[src/rtl/apb_slave_mem.sv]
// apb_slave_mem: APB slave backed by a small register-file memory.
// Two-state FSM (IDLE/ACCESS).
// Setup-phase fields are latched, so later bus changes do not affect a transfer.
// pready, pslverr and pr_data are all registered outputs.
// Optional macro APB_SLV_WAIT_EN builds a wait counter that holds pready low
// for WAIT_STATES access cycles.
// Without the macro every transfer completes with zero wait states.
module apb_slave_mem #(
    parameter int DATA_W      = 8,
    parameter int ADDR_W      = 8,
    parameter int DEPTH       = 16,
    parameter int WAIT_STATES = 0
) (
    input  logic              clk,
    input  logic              preset,
    input  logic              psel,
    input  logic              penable,
    input  logic              pwrite,
    input  logic [ADDR_W-1:0] paddr,
    input  logic [DATA_W-1:0] pw_data,
    output logic [DATA_W-1:0] pr_data,
    output logic              pready,
    output logic              pslverr
);
    localparam int IDX_W = (DEPTH > 1) ? $clog2(DEPTH) : 1;

    // Elaboration-time parameter sanity checks
    if (WAIT_STATES < 0 || WAIT_STATES > 15) begin : g_bad_wait
        $error("apb_slave_mem: WAIT_STATES must be 0..15");
    end
    if (DEPTH < 1 || DEPTH > (2 ** ADDR_W)) begin : g_bad_depth
        $error("apb_slave_mem: DEPTH must be 1..2**ADDR_W");
    end

    typedef enum logic {IDLE = 1'b0, ACCESS = 1'b1} state_t;

    state_t              state_q, state_d;
    logic [ADDR_W-1:0]   addr_q, addr_d;
    logic                write_q, write_d;
    logic [DATA_W-1:0]   wdata_q, wdata_d;
    logic                pready_q, pready_d;
    logic                pslverr_q, pslverr_d;
    logic [DATA_W-1:0]   pr_data_q, pr_data_d;
    logic [DATA_W-1:0]   mem_q [DEPTH];
    logic [DATA_W-1:0]   mem_d [DEPTH];
`ifdef APB_SLV_WAIT_EN
    logic [3:0]          cnt_q, cnt_d;
`endif

    // Response is built from whichever address/direction is current when
    // pready rises: the live bus on the setup edge, the latched copy later.
    logic                set_rdy;
    logic [ADDR_W-1:0]   rdy_addr;
    logic                rdy_wr;

    // Zero-extend by one bit so DEPTH == 2**ADDR_W still compares correctly
    function automatic logic in_range(input logic [ADDR_W-1:0] a);
        return ({1'b0, a} < (ADDR_W + 1)'(DEPTH));
    endfunction

    // Next-state, wait counting, response and memory-commit logic
    always_comb begin
        state_d   = state_q;
        addr_d    = addr_q;
        write_d   = write_q;
        wdata_d   = wdata_q;
        pready_d  = pready_q;
        pslverr_d = pslverr_q;
        pr_data_d = pr_data_q;
        mem_d     = mem_q;
        set_rdy   = 1'b0;
        rdy_addr  = addr_q;
        rdy_wr    = write_q;
`ifdef APB_SLV_WAIT_EN
        cnt_d     = cnt_q;
`endif
        case (state_q)
            IDLE: begin
                // penable without a setup phase falls through untouched
                if (psel && !penable) begin
                    state_d  = ACCESS;
                    addr_d   = paddr;
                    write_d  = pwrite;
                    wdata_d  = pw_data;
                    rdy_addr = paddr;
                    rdy_wr   = pwrite;
`ifdef APB_SLV_WAIT_EN
                    cnt_d = 4'(WAIT_STATES);
                    if (WAIT_STATES == 0) set_rdy  = 1'b1;
                    else                  pready_d = 1'b0;
`else
                    set_rdy = 1'b1;
`endif
                end
            end
            ACCESS: begin
                if (!psel) begin
                    // Abort: drop the transfer, nothing is written
                    state_d   = IDLE;
                    pready_d  = 1'b0;
                    pslverr_d = 1'b0;
`ifdef APB_SLV_WAIT_EN
                    cnt_d     = 4'd0;
`endif
                end else if (penable) begin
                    if (pready_q) begin
                        if (write_q && in_range(addr_q))
                            mem_d[addr_q[IDX_W-1:0]] = wdata_q;
                        pready_d  = 1'b0;
                        pslverr_d = 1'b0;
                        state_d   = IDLE;
                    end
`ifdef APB_SLV_WAIT_EN
                    else if (cnt_q <= 4'd1) begin
                        cnt_d   = 4'd0;
                        set_rdy = 1'b1;
                    end else begin
                        cnt_d = cnt_q - 4'd1;
                    end
`endif
                end
            end
            default: state_d = IDLE;
        endcase

        if (set_rdy) begin
            pready_d  = 1'b1;
            pslverr_d = !in_range(rdy_addr);
            if (!rdy_wr)
                pr_data_d = in_range(rdy_addr) ? mem_q[rdy_addr[IDX_W-1:0]] : '0;
        end
    end

    // State registers; reset clears the whole memory as well
    always_ff @(posedge clk or negedge preset) begin
        if (!preset) begin
            state_q   <= IDLE;
            addr_q    <= '0;
            write_q   <= 1'b0;
            wdata_q   <= '0;
            pready_q  <= 1'b0;
            pslverr_q <= 1'b0;
            pr_data_q <= '0;
`ifdef APB_SLV_WAIT_EN
            cnt_q     <= 4'd0;
`endif
            for (int i = 0; i < DEPTH; i++) mem_q[i] <= '0;
        end else begin
            state_q   <= state_d;
            addr_q    <= addr_d;
            write_q   <= write_d;
            wdata_q   <= wdata_d;
            pready_q  <= pready_d;
            pslverr_q <= pslverr_d;
            pr_data_q <= pr_data_d;
`ifdef APB_SLV_WAIT_EN
            cnt_q     <= cnt_d;
`endif
            mem_q     <= mem_d;
        end
    end

    assign pr_data = pr_data_q;
    assign pready  = pready_q;
    assign pslverr = pslverr_q;

endmodule

[config.mk]
export PLATFORM = asap7
export DESIGN_NAME = apb_slave_mem
export DESIGN_NICKNAME = d
export VERILOG_FILES = /design/src/rtl/apb_slave_mem.sv
export SDC_FILE = /design/constraint.sdc
export NUM_CORES = 1
export LEC_CHECK = 0
export BUFFER_PORTS_ARGS = -buffer_cell BUFx2_ASAP7_75t_R
export CAP_MARGIN = 30
export CORE_MARGIN = 1
export CORE_UTILIZATION = 40
export CORNER = TC
export DETAILED_ROUTE_END_ITERATION = 10
export PLACE_DENSITY_LB_ADDON = 0.25
export SYNTH_ARGS = -nofsm -noshare
export SYNTH_HDL_FRONTEND = slang
export SYNTH_SLANG_ARGS = --single-unit
[constraint.sdc]
# times in ps, capacitances in fF
create_clock -name clk -period 630 [get_ports clk]
set_input_delay 63 -clock clk [delete_from_list [all_inputs] [get_ports clk]]
set_output_delay 63 -clock clk [all_outputs]
set_load 5 [all_outputs]
==> reports/summary.log, run 1 <==
[detailed_routing] post-route ant nets 0
[place] GPL Wtd Cong 0.614
[synthesis] top cell type's share of synthesized area 0.470
[synthesis] gate count of the mapped netlist 817
[sta] final critical-path share of the clock period 0.752
[layout] commonest cells after routing, fill and taps aside 156 x DFFASRHQNx1, 156 x TIEHIx1, 125 x AOI21x1
[synthesis] primary flip-flop cell chosen by synthesis mapping DFFASRHQNx1
[die] Die Wd 19.7 µm
[layout] final non-filler cell area 140 µm²
[layout] share of final-layout standard cells stronger than drive strength 1 0.229
[detailed_routing] post-DR wirelength/cell 2.70 µm
[worst_setup_path] cells on worst reg2reg path 8
[place] HPWL Detailed 2050 µm
[run_status] status finished clean
[die] floorplan die height 19.7 µm
[synthesis] flops & latches, synth 156
[synthesis] dominant combinational cell family by area after synthesis compound AO/OA/AOI/OAI gates
[min_path] path type of the worst min-delay path primary input to flop
[die] core footprint 310 µm²
[sta] Worst-Margin Slew 271 ps
[cts] CTS Sinks 156
[worst_setup_path] worst-path fanout max 19
[global_routing] wire length of the first global-routing pass 4500 µm
[layout] footprint of the flip-flops and latches 59.1 µm²
[sta] setup repair after global routing missed its margin false
[global_routing] remaining global-route overflow 0
[cts] clock latency reported for the late side of the worst-skew pair 87 ps
[pwr] maximum ir drop on the vdd rail 1.85 mV
[die] boundary pin count 31
[flow_run] maxcap violations 0
[detailed_routing] M2 wire length 1210 µm
[global_routing] GRT Resource Usage Total 0.0945
[detailed_routing] via count normalized by instance count 8.02
[detailed_routing] Residual DRC 0
[sta] Relative slew margins 0.154
[layout] total area of multi-input combinational cells 59.1 µm²
[min_path] hold path cells 2
[layout] Area Overhead vs Synth 10.9%
[worst_setup_path] CP endpoint kind flop
[die] area of the die 389 µm²
[sta] Finish-stage setup viols 0
[sta] fmax 2110 MHz
[detailed_routing] number of vias in the routed layout 8907
[sta] Clock Skews 6.22 ps
[pwr] pwr dens 4750 mW/mm²
[synthesis] share of the synthesized area in compound gates (AO/OA/AOI/OAI) 0.278
[cts] CTS tree built
[synthesis] main area contributors after synthesis DFFASRHQNx1 47%, AOI21x1 12%, AND3x1 6.7%, AND2x2 4.2%, BUFx2 3.5%
[detailed_routing] M4 wire length 286 µm
[layout] net total in the final layout 990
[synthesis] synthesized-area fraction occupied by adder cells 0.00104
[die] Std-Cell Rows 65
[sta] sum of negative setup slack 0 ps
[worst_setup_path] type of origin of the critical path flop
[synthesis] Syn Std Cell Area 126 µm²
[cts] Post-CTS Hold Buffers 12
[layout] FILL cells 1536
[synthesis] syn avg cell area 0.154 µm²
[synthesis] parity-gate share of the synthesized area counting xor and xnor cells 0
[sta] Max Slew Vio Count 0
[synthesis] Yosys cell types 35
[place] number of buffers inserted by port buffering 30
[worst_setup_path] Arrival @ worst endpoint 539 ps
[cts] maximum buffer depth of the clock tree 2
[synthesis] library cell occupying the most area in the post-synthesis netlist DFFASRHQNx1
[cts] CTS clk-pin slew, worst paths 18 ps
[synthesis] count of warnings emitted by yosys 1
[detailed_routing] DR WL M3 1480 µm
[synthesis] share of synthesized area occupied by flip-flops and latches 0.470
[cts] Root Driver BUFx4
[sta] number of failing hold endpoints at the final stage 0
[sta] worst hold slack 5.24 ps
[cts] post-cts sizing count 0
[pwr] Static Leakage 107 nW
[cts] Clock H-tree levels 4
[synthesis] area share of and/or/nand/nor cells after synthesis 0.191
[worst_setup_path] kind of critical path flop to flop
[sta] post-layout minimum cycle time 474 ps
[detailed_routing] Routed Wire Length 3000 µm
[cts] clock buffer count from CTS 17
[cts] count of buffers added by post-CTS timing repair for setup 0
[global_routing] pin count of the biggest net entering global routing 80
[die] initial standard-cell utilization of the core 0.406
[place] placed inst area 134 µm²
[detailed_routing] initial DRC count 318
[detailed_routing] first-pass iteration count of the detailed router 4
[worst_setup_path] Critical Path RT 696 ps
[global_routing] number of global-route vias before repair 7469
[layout] final antenna diode count 0
[synthesis] fraction of registers with async set or reset after synthesis 1.00
==> cell families (layout without fill, tap and decap cells) <==
group	count (synthesis)	after routing
AND/OR/NAND/NOR	266	266
adder cells (fa/ha/maj)	1	1
AO/OA/AOI/OAI	279	279
buffers and inverters	114	123
other	1	156
flip-flops	156	156
==> routing by layer <==
metal,up-vias,track usage,share of wire
M7,-,0,0
M6,0,0,0
M5,0,0.0163,0.011
M4,39,0.0238,0.095
M3,586,0.183,0.49
M2,5206,0.239,0.40
M1,3076,-,-
==> per-stage QoR <==
step | setup slack [ps] | total power, mW | utilization | instances
finish | 156 | 0.662 | 0.450 | 1111
global route | 141 | 0.679 | 0.450 | 1111
CTS | 164 | 0.663 | 0.450 | 1110
detailed placement | 167 | 0.410 | 0.432 | 1067
global placement | 174 | 0.409 | 0.432 | 1067
floorplan | 313 | 0.387 | - | 972
==> synthesized netlist by cell type, types with 2 or more instances <==
cell	count
AND2x2	60
AND3x1	96
AND4x1	8
AO21x1	19
AO221x1	17
AO31x2	4
AO32x1	20
AO33x2	8
AOI211x1	8
AOI21x1	125
BUFx2	61
BUFx3	9
BUFx6f	2
DFFASRHQNx1	156
INVx1	37
INVx2	3
NAND2x1	35
NOR2x1	21
NOR2x2	4
OA211x2	3
OA21x2	29
OA22x2	4
OA31x2	14
OAI21x1	20
OAI22x1	8
OR2x2	9
OR3x1	18
OR4x1	7
OR4x2	2
OR5x1	5
==> worst paths after layout <==
path	from	to	slack, ps
worst max-delay path	state_q$_DFF_PN0_	pr_data[5]$_DFFE_PN0P_	156
worst min-delay path	paddr[3]	addr_q[3]$_DFF_PN0_	5
worst max register to register	state_q$_DFF_PN0_	pr_data[5]$_DFFE_PN0P_	156
worst min register to register	mem_q[117]$_DFFE_PN0P_	mem_q[117]$_DFFE_PN0P_	58
max in group asynchronous	preset	mem_q[55]$_DFFE_PN0P_	476
min in group asynchronous	preset	mem_q[111]$_DFFE_PN0P_	12
==> area by class of cell <==
| type | count | share of cell area |
|---|---|---|
| Sequential cell | 156 | 0.424 |
| Multi-Input combinational cell | 546 | 0.424 |
| Tie cell | 156 | 0.0489 |
| Timing Repair Buffer | 51 | 0.0281 |
| Tap cell | 130 | 0.0272 |
| Clock buffer | 19 | 0.0269 |
| Inverter | 41 | 0.0135 |
| Clock inverter | 12 | 0.00784 |
==> where the power goes <==
group | switching (mW) | internal (mW) | total, mW
combinational | 0.0806 | 0.0410 | 0.122
sequential | 0.0295 | 0.255 | 0.284
clock | 0.124 | 0.132 | 0.256
==> worst max-delay path, cell delays in order, from the launching register on <==
cell and delay (ps):
DFFASRHQNx1 106, NAND2x1 31, BUFx3 42, OR3x1 70
AND2x2 64, INVx2 47, AO221x1 44, OAI21x1 9
AO221x1 30
==> sequential cells by signal (all words and copies together), names as in the netlist <==
signal   flops
pslverr      1
wdata_q      8
mem_q      128
write_q      1
pready       1
pr_data      8
state_q      1
addr_q       8
Note: power is estimated with default switching activity, not from simulation.
==> run 2, diff against run 1 <==
clock period = 480 ps   (was 630 ps; I/O delays follow)
==> reports/summary.log, run 2 (same netlist as run 1, synthesis figures left out) <==
[worst_setup_path] Critical Path RT 546 ps [was 696 ps]
[layout] share of final-layout standard cells stronger than drive strength 1 0.250 [was 0.229]
[sta] number of failing hold endpoints at the final stage 0 [unchanged]
[sta] setup repair after global routing missed its margin false [unchanged]
[detailed_routing] M4 wire length 296 µm [was 286 µm]
[layout] Area Overhead vs Synth 13.2% [was 10.9%]
[die] Std-Cell Rows 65 [unchanged]
[cts] Clock H-tree levels 4 [unchanged]
[detailed_routing] M2 wire length 1270 µm [was 1210 µm]
[layout] Util after Layout 0.460 [was 0.450]
[layout] FILL cells 1547 [was 1536]
[cts] clock latency reported for the late side of the worst-skew pair 89 ps [was 87 ps]
[layout] number of flip-flops in the largest register 128 [unchanged]
[min_path] critical hold path startpoint paddr[3] [unchanged]
[pwr] pwr dens 6140 mW/mm² [was 4750 mW/mm²]
[worst_setup_path] Reg2Reg Capture Point pr_data[2]$_DFFE_PN0P_ [was pr_data[5]$_DFFE_PN0P_]
[sta] Max Slew Vio Count 0 [unchanged]
[sta] fmax 2440 MHz [was 2110 MHz]
[detailed_routing] post-DR wirelength/cell 2.65 µm [was 2.70 µm]
[die] core footprint 310 µm² [unchanged]
[pwr] post-layout total power 874 µW [was 662 µW]
[worst_setup_path] Arrival @ worst endpoint 476 ps [was 539 ps]
[global_routing] pin count of the biggest net entering global routing 109 [was 80]
[die] area of the die 389 µm² [unchanged]
[layout] footprint of the flip-flops and latches 59.1 µm² [unchanged]
[cts] post-cts sizing count 0 [unchanged]
[cts] clock buffer count from CTS 17 [unchanged]
[place] number of buffers inserted by port buffering 30 [unchanged]
[sta] post-layout minimum cycle time 410 ps [was 474 ps]
[global_routing] remaining global-route overflow 0 [unchanged]
[detailed_routing] via count normalized by instance count 7.89 [was 8.02]
[pwr] Static Leakage 109 nW [was 107 nW]
[place] GPL Wtd Cong 0.576 [was 0.614]
[pwr] maximum ir drop on the vdd rail 2.20 mV [was 1.85 mV]
[cts] CTS Sinks 156 [unchanged]
[place] HPWL Detailed 2060 µm [was 2050 µm]
[run_status] status finished clean [unchanged]
[die] Die Wd 19.7 µm [unchanged]
[layout] final antenna diode count 0 [unchanged]
[sta] final critical-path share of the clock period 0.855 [was 0.752]
[detailed_routing] post-route ant nets 0 [unchanged]
[min_path] hold path cells 3 [was 2]
[detailed_routing] number of vias in the routed layout 8981 [was 8907]
[global_routing] number of global-route vias before repair 7568 [was 7469]
[worst_setup_path] kind of critical path flop to flop [unchanged]
[detailed_routing] highest signal layer in the routed design M5 [unchanged]
[cts] maximum buffer depth of the clock tree 2 [unchanged]
[sta] Finish-stage setup viols 0 [unchanged]
[detailed_routing] Routed Wire Length 3020 µm [was 3000 µm]
[global_routing] GRT Resource Usage Total 0.0953 [was 0.0945]
[sta] Worst-Margin Slew 231 ps [was 271 ps]
[layout] Largest Register mem_q [unchanged]
[worst_setup_path] CP endpoint kind flop [unchanged]
[die] boundary pin count 31 [unchanged]
[sta] Relative slew margins 0.277 [was 0.154]
[die] initial standard-cell utilization of the core 0.406 [unchanged]
[sta] Clock Skews 9.63 ps [was 6.22 ps]
[worst_setup_path] startpoint of the worst-slack reg-to-reg timing path state_q$_DFF_PN0_ [unchanged]
[layout] net total in the final layout 1016 [was 990]
[cts] CTS tree built [unchanged]
[cts] Root Driver BUFx4 [unchanged]
[flow_run] maxcap violations 0 [unchanged]
[sta] sum of negative setup slack 0 ps [unchanged]
[min_path] path type of the worst min-delay path primary input to flop [unchanged]
[detailed_routing] initial DRC count 422 [was 318]
[worst_setup_path] FF-to-FF setup slack 70 ps [was 156 ps]
[worst_setup_path] cells on worst reg2reg path 7 [was 8]
[die] floorplan die height 19.7 µm [unchanged]
[sta] worst hold slack 6.26 ps [was 5.24 ps]
[cts] CTS clk-pin slew, worst paths 18 ps [about the same]
[detailed_routing] DR WL M3 1420 µm [was 1480 µm]
[layout] total area of multi-input combinational cells 59.1 µm² [unchanged]
[layout] commonest cells after routing, fill and taps aside 156 x DFFASRHQNx1, 156 x TIEHIx1, 125 x AOI21x1 [unchanged]
[min_path] end point of the most critical hold path addr_q[3]$_DFF_PN0_ [unchanged]
[detailed_routing] first-pass iteration count of the detailed router 4 [unchanged]
[global_routing] wire length of the first global-routing pass 4560 µm [was 4500 µm]
[worst_setup_path] type of origin of the critical path flop [unchanged]
[worst_setup_path] worst-path fanout max 17 [was 19]
[detailed_routing] Residual DRC 0 [unchanged]
## run 2: area by class of cell
| type | count | area share |
|---|---|---|
| clock buffer | 19 | 0.0247 |
| inverter | 41 | 0.0132 |
| timing repair buffer | 77 | 0.0422 |
| tap | 130 | 0.0266 |
| multi-input combinational | 546 | 0.415 |
| tie | 156 | 0.0479 |
| clock inverter | 13 | 0.0150 |
| sequential | 156 | 0.415 |
## run 2: metal layers
| layer | global-route usage | vias to the layer above |
|---|---|---|
| M1 | - | 3129 |
| M2 | 0.247 | 5254 |
| M3 | 0.179 | 566 |
| M4 | 0.0272 | 32 |
| M5 | 0.0151 | 0 |
| M6 | 0 | 0 |
| M7 | 0 | - |
## run 2: critical path, cell delays in order, from the launching register on
cell and delay [ps]:
DFFASRHQNx1 106, NAND2x1 36, OR3x1 44, AND2x2 58, INVx2 48, AO221x1 45, OAI21x1 11, AO221x1 32
## run 2: metrics by stage
| step | cells | cell area (µm²) | setup WS, ps |
|---|---|---|---|
| 2_1_floorplan | 972 | 133 | 173 |
| 3_3_place_gp | 1076 | 135 | 85.3 |
| 3_5_place_dp | 1076 | 135 | 82.2 |
| 4_1_cts | 1138 | 142 | 78.3 |
| 5_1_grt | 1138 | 142 | 58.1 |
| 6_report | 1138 | 142 | 69.6 |
## run 2: where the power goes
group / total, mW / internal (mW) / switching (mW)
combinational: 0.161 / 0.0569 / 0.104
sequential: 0.376 / 0.334 / 0.0418
clock: 0.338 / 0.166 / 0.172
total: 0.874 / 0.557 / 0.318
## run 2: timing repair
| action | in CTS | in global routing |
|---|---|---|
| endpoints found under the hold margin | 63 | 0 |
| setup buffers | 0 | 0 |
| hold buffers | 30 | 0 |
## run 2: how the worst max path moves through the flow
stage | start | end | slack [ps] | cells past startpoint
detailed placement | psel | pr_data[3]$_DFFE_PN0P_ | 82 | 8
finish | state_q$_DFF_PN0_ | pr_data[2]$_DFFE_PN0P_ | 70 | 7
global placement | state_q$_DFF_PN0_ | mem_q[90]$_DFFE_PN0P_ | 85 | 6
CTS | state_q$_DFF_PN0_ | pr_data[2]$_DFFE_PN0P_ | 78 | 7
global route | state_q$_DFF_PN0_ | pr_data[2]$_DFFE_PN0P_ | 58 | 7
floorplan | state_q$_DFF_PN0_ | mem_q[100]$_DFFE_PN0P_ | 173 | 8
==> run 3, diff against run 2 <==
clock period = 430 ps   (was 480 ps; I/O delays follow)
==> reports/summary.log, run 3 (same netlist as run 1, synthesis figures left out) <==
[run_status] status finished clean [unchanged]
[global_routing] GRT Resource Usage Total 0.0941 [was 0.0953]
[sta] Finish-stage setup viols 0 [unchanged]
[worst_setup_path] FF-to-FF setup slack 48 ps [was 70 ps]
[detailed_routing] M4 wire length 259 µm [was 296 µm]
[pwr] Static Leakage 110 nW [was 109 nW]
[detailed_routing] highest signal layer in the routed design M5 [unchanged]
[layout] share of final-layout standard cells stronger than drive strength 1 0.254 [was 0.250]
[die] Die Wd 19.7 µm [unchanged]
[cts] clock buffer count from CTS 17 [unchanged]
[die] Std-Cell Rows 65 [unchanged]
[worst_setup_path] worst-path fanout max 12 [was 17]
[detailed_routing] initial DRC count 227 [was 422]
[worst_setup_path] type of origin of the critical path flop [unchanged]
[layout] final antenna diode count 0 [unchanged]
[detailed_routing] first-pass iteration count of the detailed router 7 [was 4]
[sta] fmax 2620 MHz [was 2440 MHz]
[die] floorplan die height 19.7 µm [unchanged]
[detailed_routing] post-DR wirelength/cell 2.58 µm [was 2.65 µm]
[cts] clock latency reported for the late side of the worst-skew pair 87 ps [was 89 ps]
[detailed_routing] DR WL M3 1420 µm [about the same]
[global_routing] remaining global-route overflow 0 [unchanged]
[layout] final cell count without fillers 1144 [was 1138]
[die] core footprint 310 µm² [unchanged]
[sta] Max Slew Vio Count 0 [unchanged]
[worst_setup_path] kind of critical path flop to flop [unchanged]
[detailed_routing] post-route ant nets 0 [unchanged]
[place] HPWL Detailed 2040 µm [was 2060 µm]
[detailed_routing] number of vias in the routed layout 8921 [was 8981]
[layout] number of flip-flops in the largest register 128 [unchanged]
[cts] CTS clk-pin slew, worst paths 19 ps [was 18 ps]
[layout] commonest cells after routing, fill and taps aside 156 x DFFASRHQNx1, 156 x TIEHIx1, 125 x AOI21x1 [unchanged]
[sta] post-layout minimum cycle time 382 ps [was 410 ps]
[sta] number of failing hold endpoints at the final stage 0 [unchanged]
[layout] Area Overhead vs Synth 13.7% [was 13.2%]
[worst_setup_path] Reg2Reg Capture Point mem_q[90]$_DFFE_PN0P_ [was pr_data[2]$_DFFE_PN0P_]
[place] number of buffers inserted by port buffering 30 [unchanged]
[die] initial standard-cell utilization of the core 0.406 [unchanged]
[cts] CTS tree built [unchanged]
[global_routing] wire length of the first global-routing pass 4530 µm [was 4560 µm]
[sta] sum of negative setup slack 0 ps [unchanged]
[die] boundary pin count 31 [unchanged]
[cts] count of buffers added by post-CTS timing repair for setup 0 [unchanged]
[worst_setup_path] Setup crit start state_q$_DFF_PN0_ [unchanged]
[cts] maximum buffer depth of the clock tree 2 [unchanged]
[worst_setup_path] startpoint of the worst-slack reg-to-reg timing path state_q$_DFF_PN0_ [unchanged]
[sta] Worst-Margin Slew 233 ps [was 231 ps]
[place] number of placed cells counting well taps 1083 [was 1076]
[worst_setup_path] CP endpoint kind flop [unchanged]
[flow_run] maxcap violations 0 [unchanged]
[worst_setup_path] Arrival @ worst endpoint 445 ps [was 476 ps]
[cts] Root Driver BUFx4 [unchanged]
[detailed_routing] via count normalized by instance count 7.80 [was 7.89]
[global_routing] pin count of the biggest net entering global routing 75 [was 109]
[layout] Largest Register mem_q [unchanged]
[detailed_routing] Residual DRC 0 [unchanged]
[detailed_routing] M2 wire length 1230 µm [was 1270 µm]
[cts] Post-CTS Hold Buffers 29 [was 30]
[cts] post-cts sizing count 0 [unchanged]
[worst_setup_path] cells on worst reg2reg path 6 [was 7]
[layout] net total in the final layout 1022 [was 1016]
[cts] Clock H-tree levels 4 [unchanged]
[cts] CTS Sinks 156 [unchanged]
[sta] Clock Skews 6.95 ps [was 9.63 ps]
[pwr] maximum ir drop on the vdd rail 2.39 mV [was 2.20 mV]
[layout] Util after Layout 0.462 [was 0.460]
[sta] final critical-path share of the clock period 0.888 [was 0.855]
[detailed_routing] Routed Wire Length 2960 µm [was 3020 µm]
[die] area of the die 389 µm² [unchanged]
[sta] setup repair after global routing missed its margin false [unchanged]
[worst_setup_path] Critical Path RT 493 ps [was 546 ps]
[pwr] pwr dens 6860 mW/mm² [was 6140 mW/mm²]
[global_routing] number of global-route vias before repair 7730 [was 7568]
[sta] Relative slew margins 0.271 [was 0.277]
[min_path] path type of the worst min-delay path primary input to asynchronous set/reset pin [was primary input to flop]
[place] GPL Wtd Cong 0.591 [was 0.576]
==> run 3: how the worst max path moves through the flow <==
stage,to
after floorplan,mem_q[100]$_DFFE_PN0P_
after global placement,mem_q[90]$_DFFE_PN0P_
after detailed placement,mem_q[57]$_DFFE_PN0P_
after CTS,mem_q[90]$_DFFE_PN0P_
after global routing,mem_q[90]$_DFFE_PN0P_
final,mem_q[90]$_DFFE_PN0P_
==> run 3: worst max-delay path: stages, from the launching register on <==
cell         delay, ps
DFFASRHQNx1         87
INVx4               27
AND4x1              35
AND3x1              29
AND4x1              79
NAND2x1             68
AOI21x1             25
==> run 3: per-stage QoR <==
| step | setup WS (ps) | cell area, µm² | hold slack [ps] | power [mW] |
|---|---|---|---|---|
| 2_1_floorplan | 123 | 133 | 21.8 | 0.567 |
| 5_1_grt | 40.2 | 143 | 3.98 | 1.01 |
| 3_5_place_dp | 59.0 | 135 | 57.2 | 0.603 |
| 3_3_place_gp | 59.5 | 135 | 56.8 | 0.603 |
| 6_report | 48.0 | 143 | 4.03 | 0.982 |
| 4_1_cts | 56.4 | 143 | 6.20 | 0.984 |
==> run 3: layout make-up <==
cell class | count | area, µm²
Timing Repair Buffer | 83 | 6.60
Tie cell | 156 | 6.82
Multi-Input combinational cell | 546 | 59.1
Inverter | 41 | 1.88
Tap cell | 130 | 3.79
Fill cell | 1556 | 167
Clock buffer | 17 | 3.37
Sequential cell | 156 | 59.1
Clock inverter | 15 | 2.39
==> run 3: metal layers <==
layer,up-vias,GRT usage
M1,3141,-
M2,5162,0.240
M3,574,0.181
M4,44,0.0229
M5,0,0.0174
M6,0,0
M7,-,0
==> run 3: power by group <==
group / leakage, nW / switching (mW) / internal, mW
Clock: 7.03 / 0.196 / 0.185
Sequential: 30.6 / 0.0465 / 0.373
Combinational: 72.7 / 0.116 / 0.0657
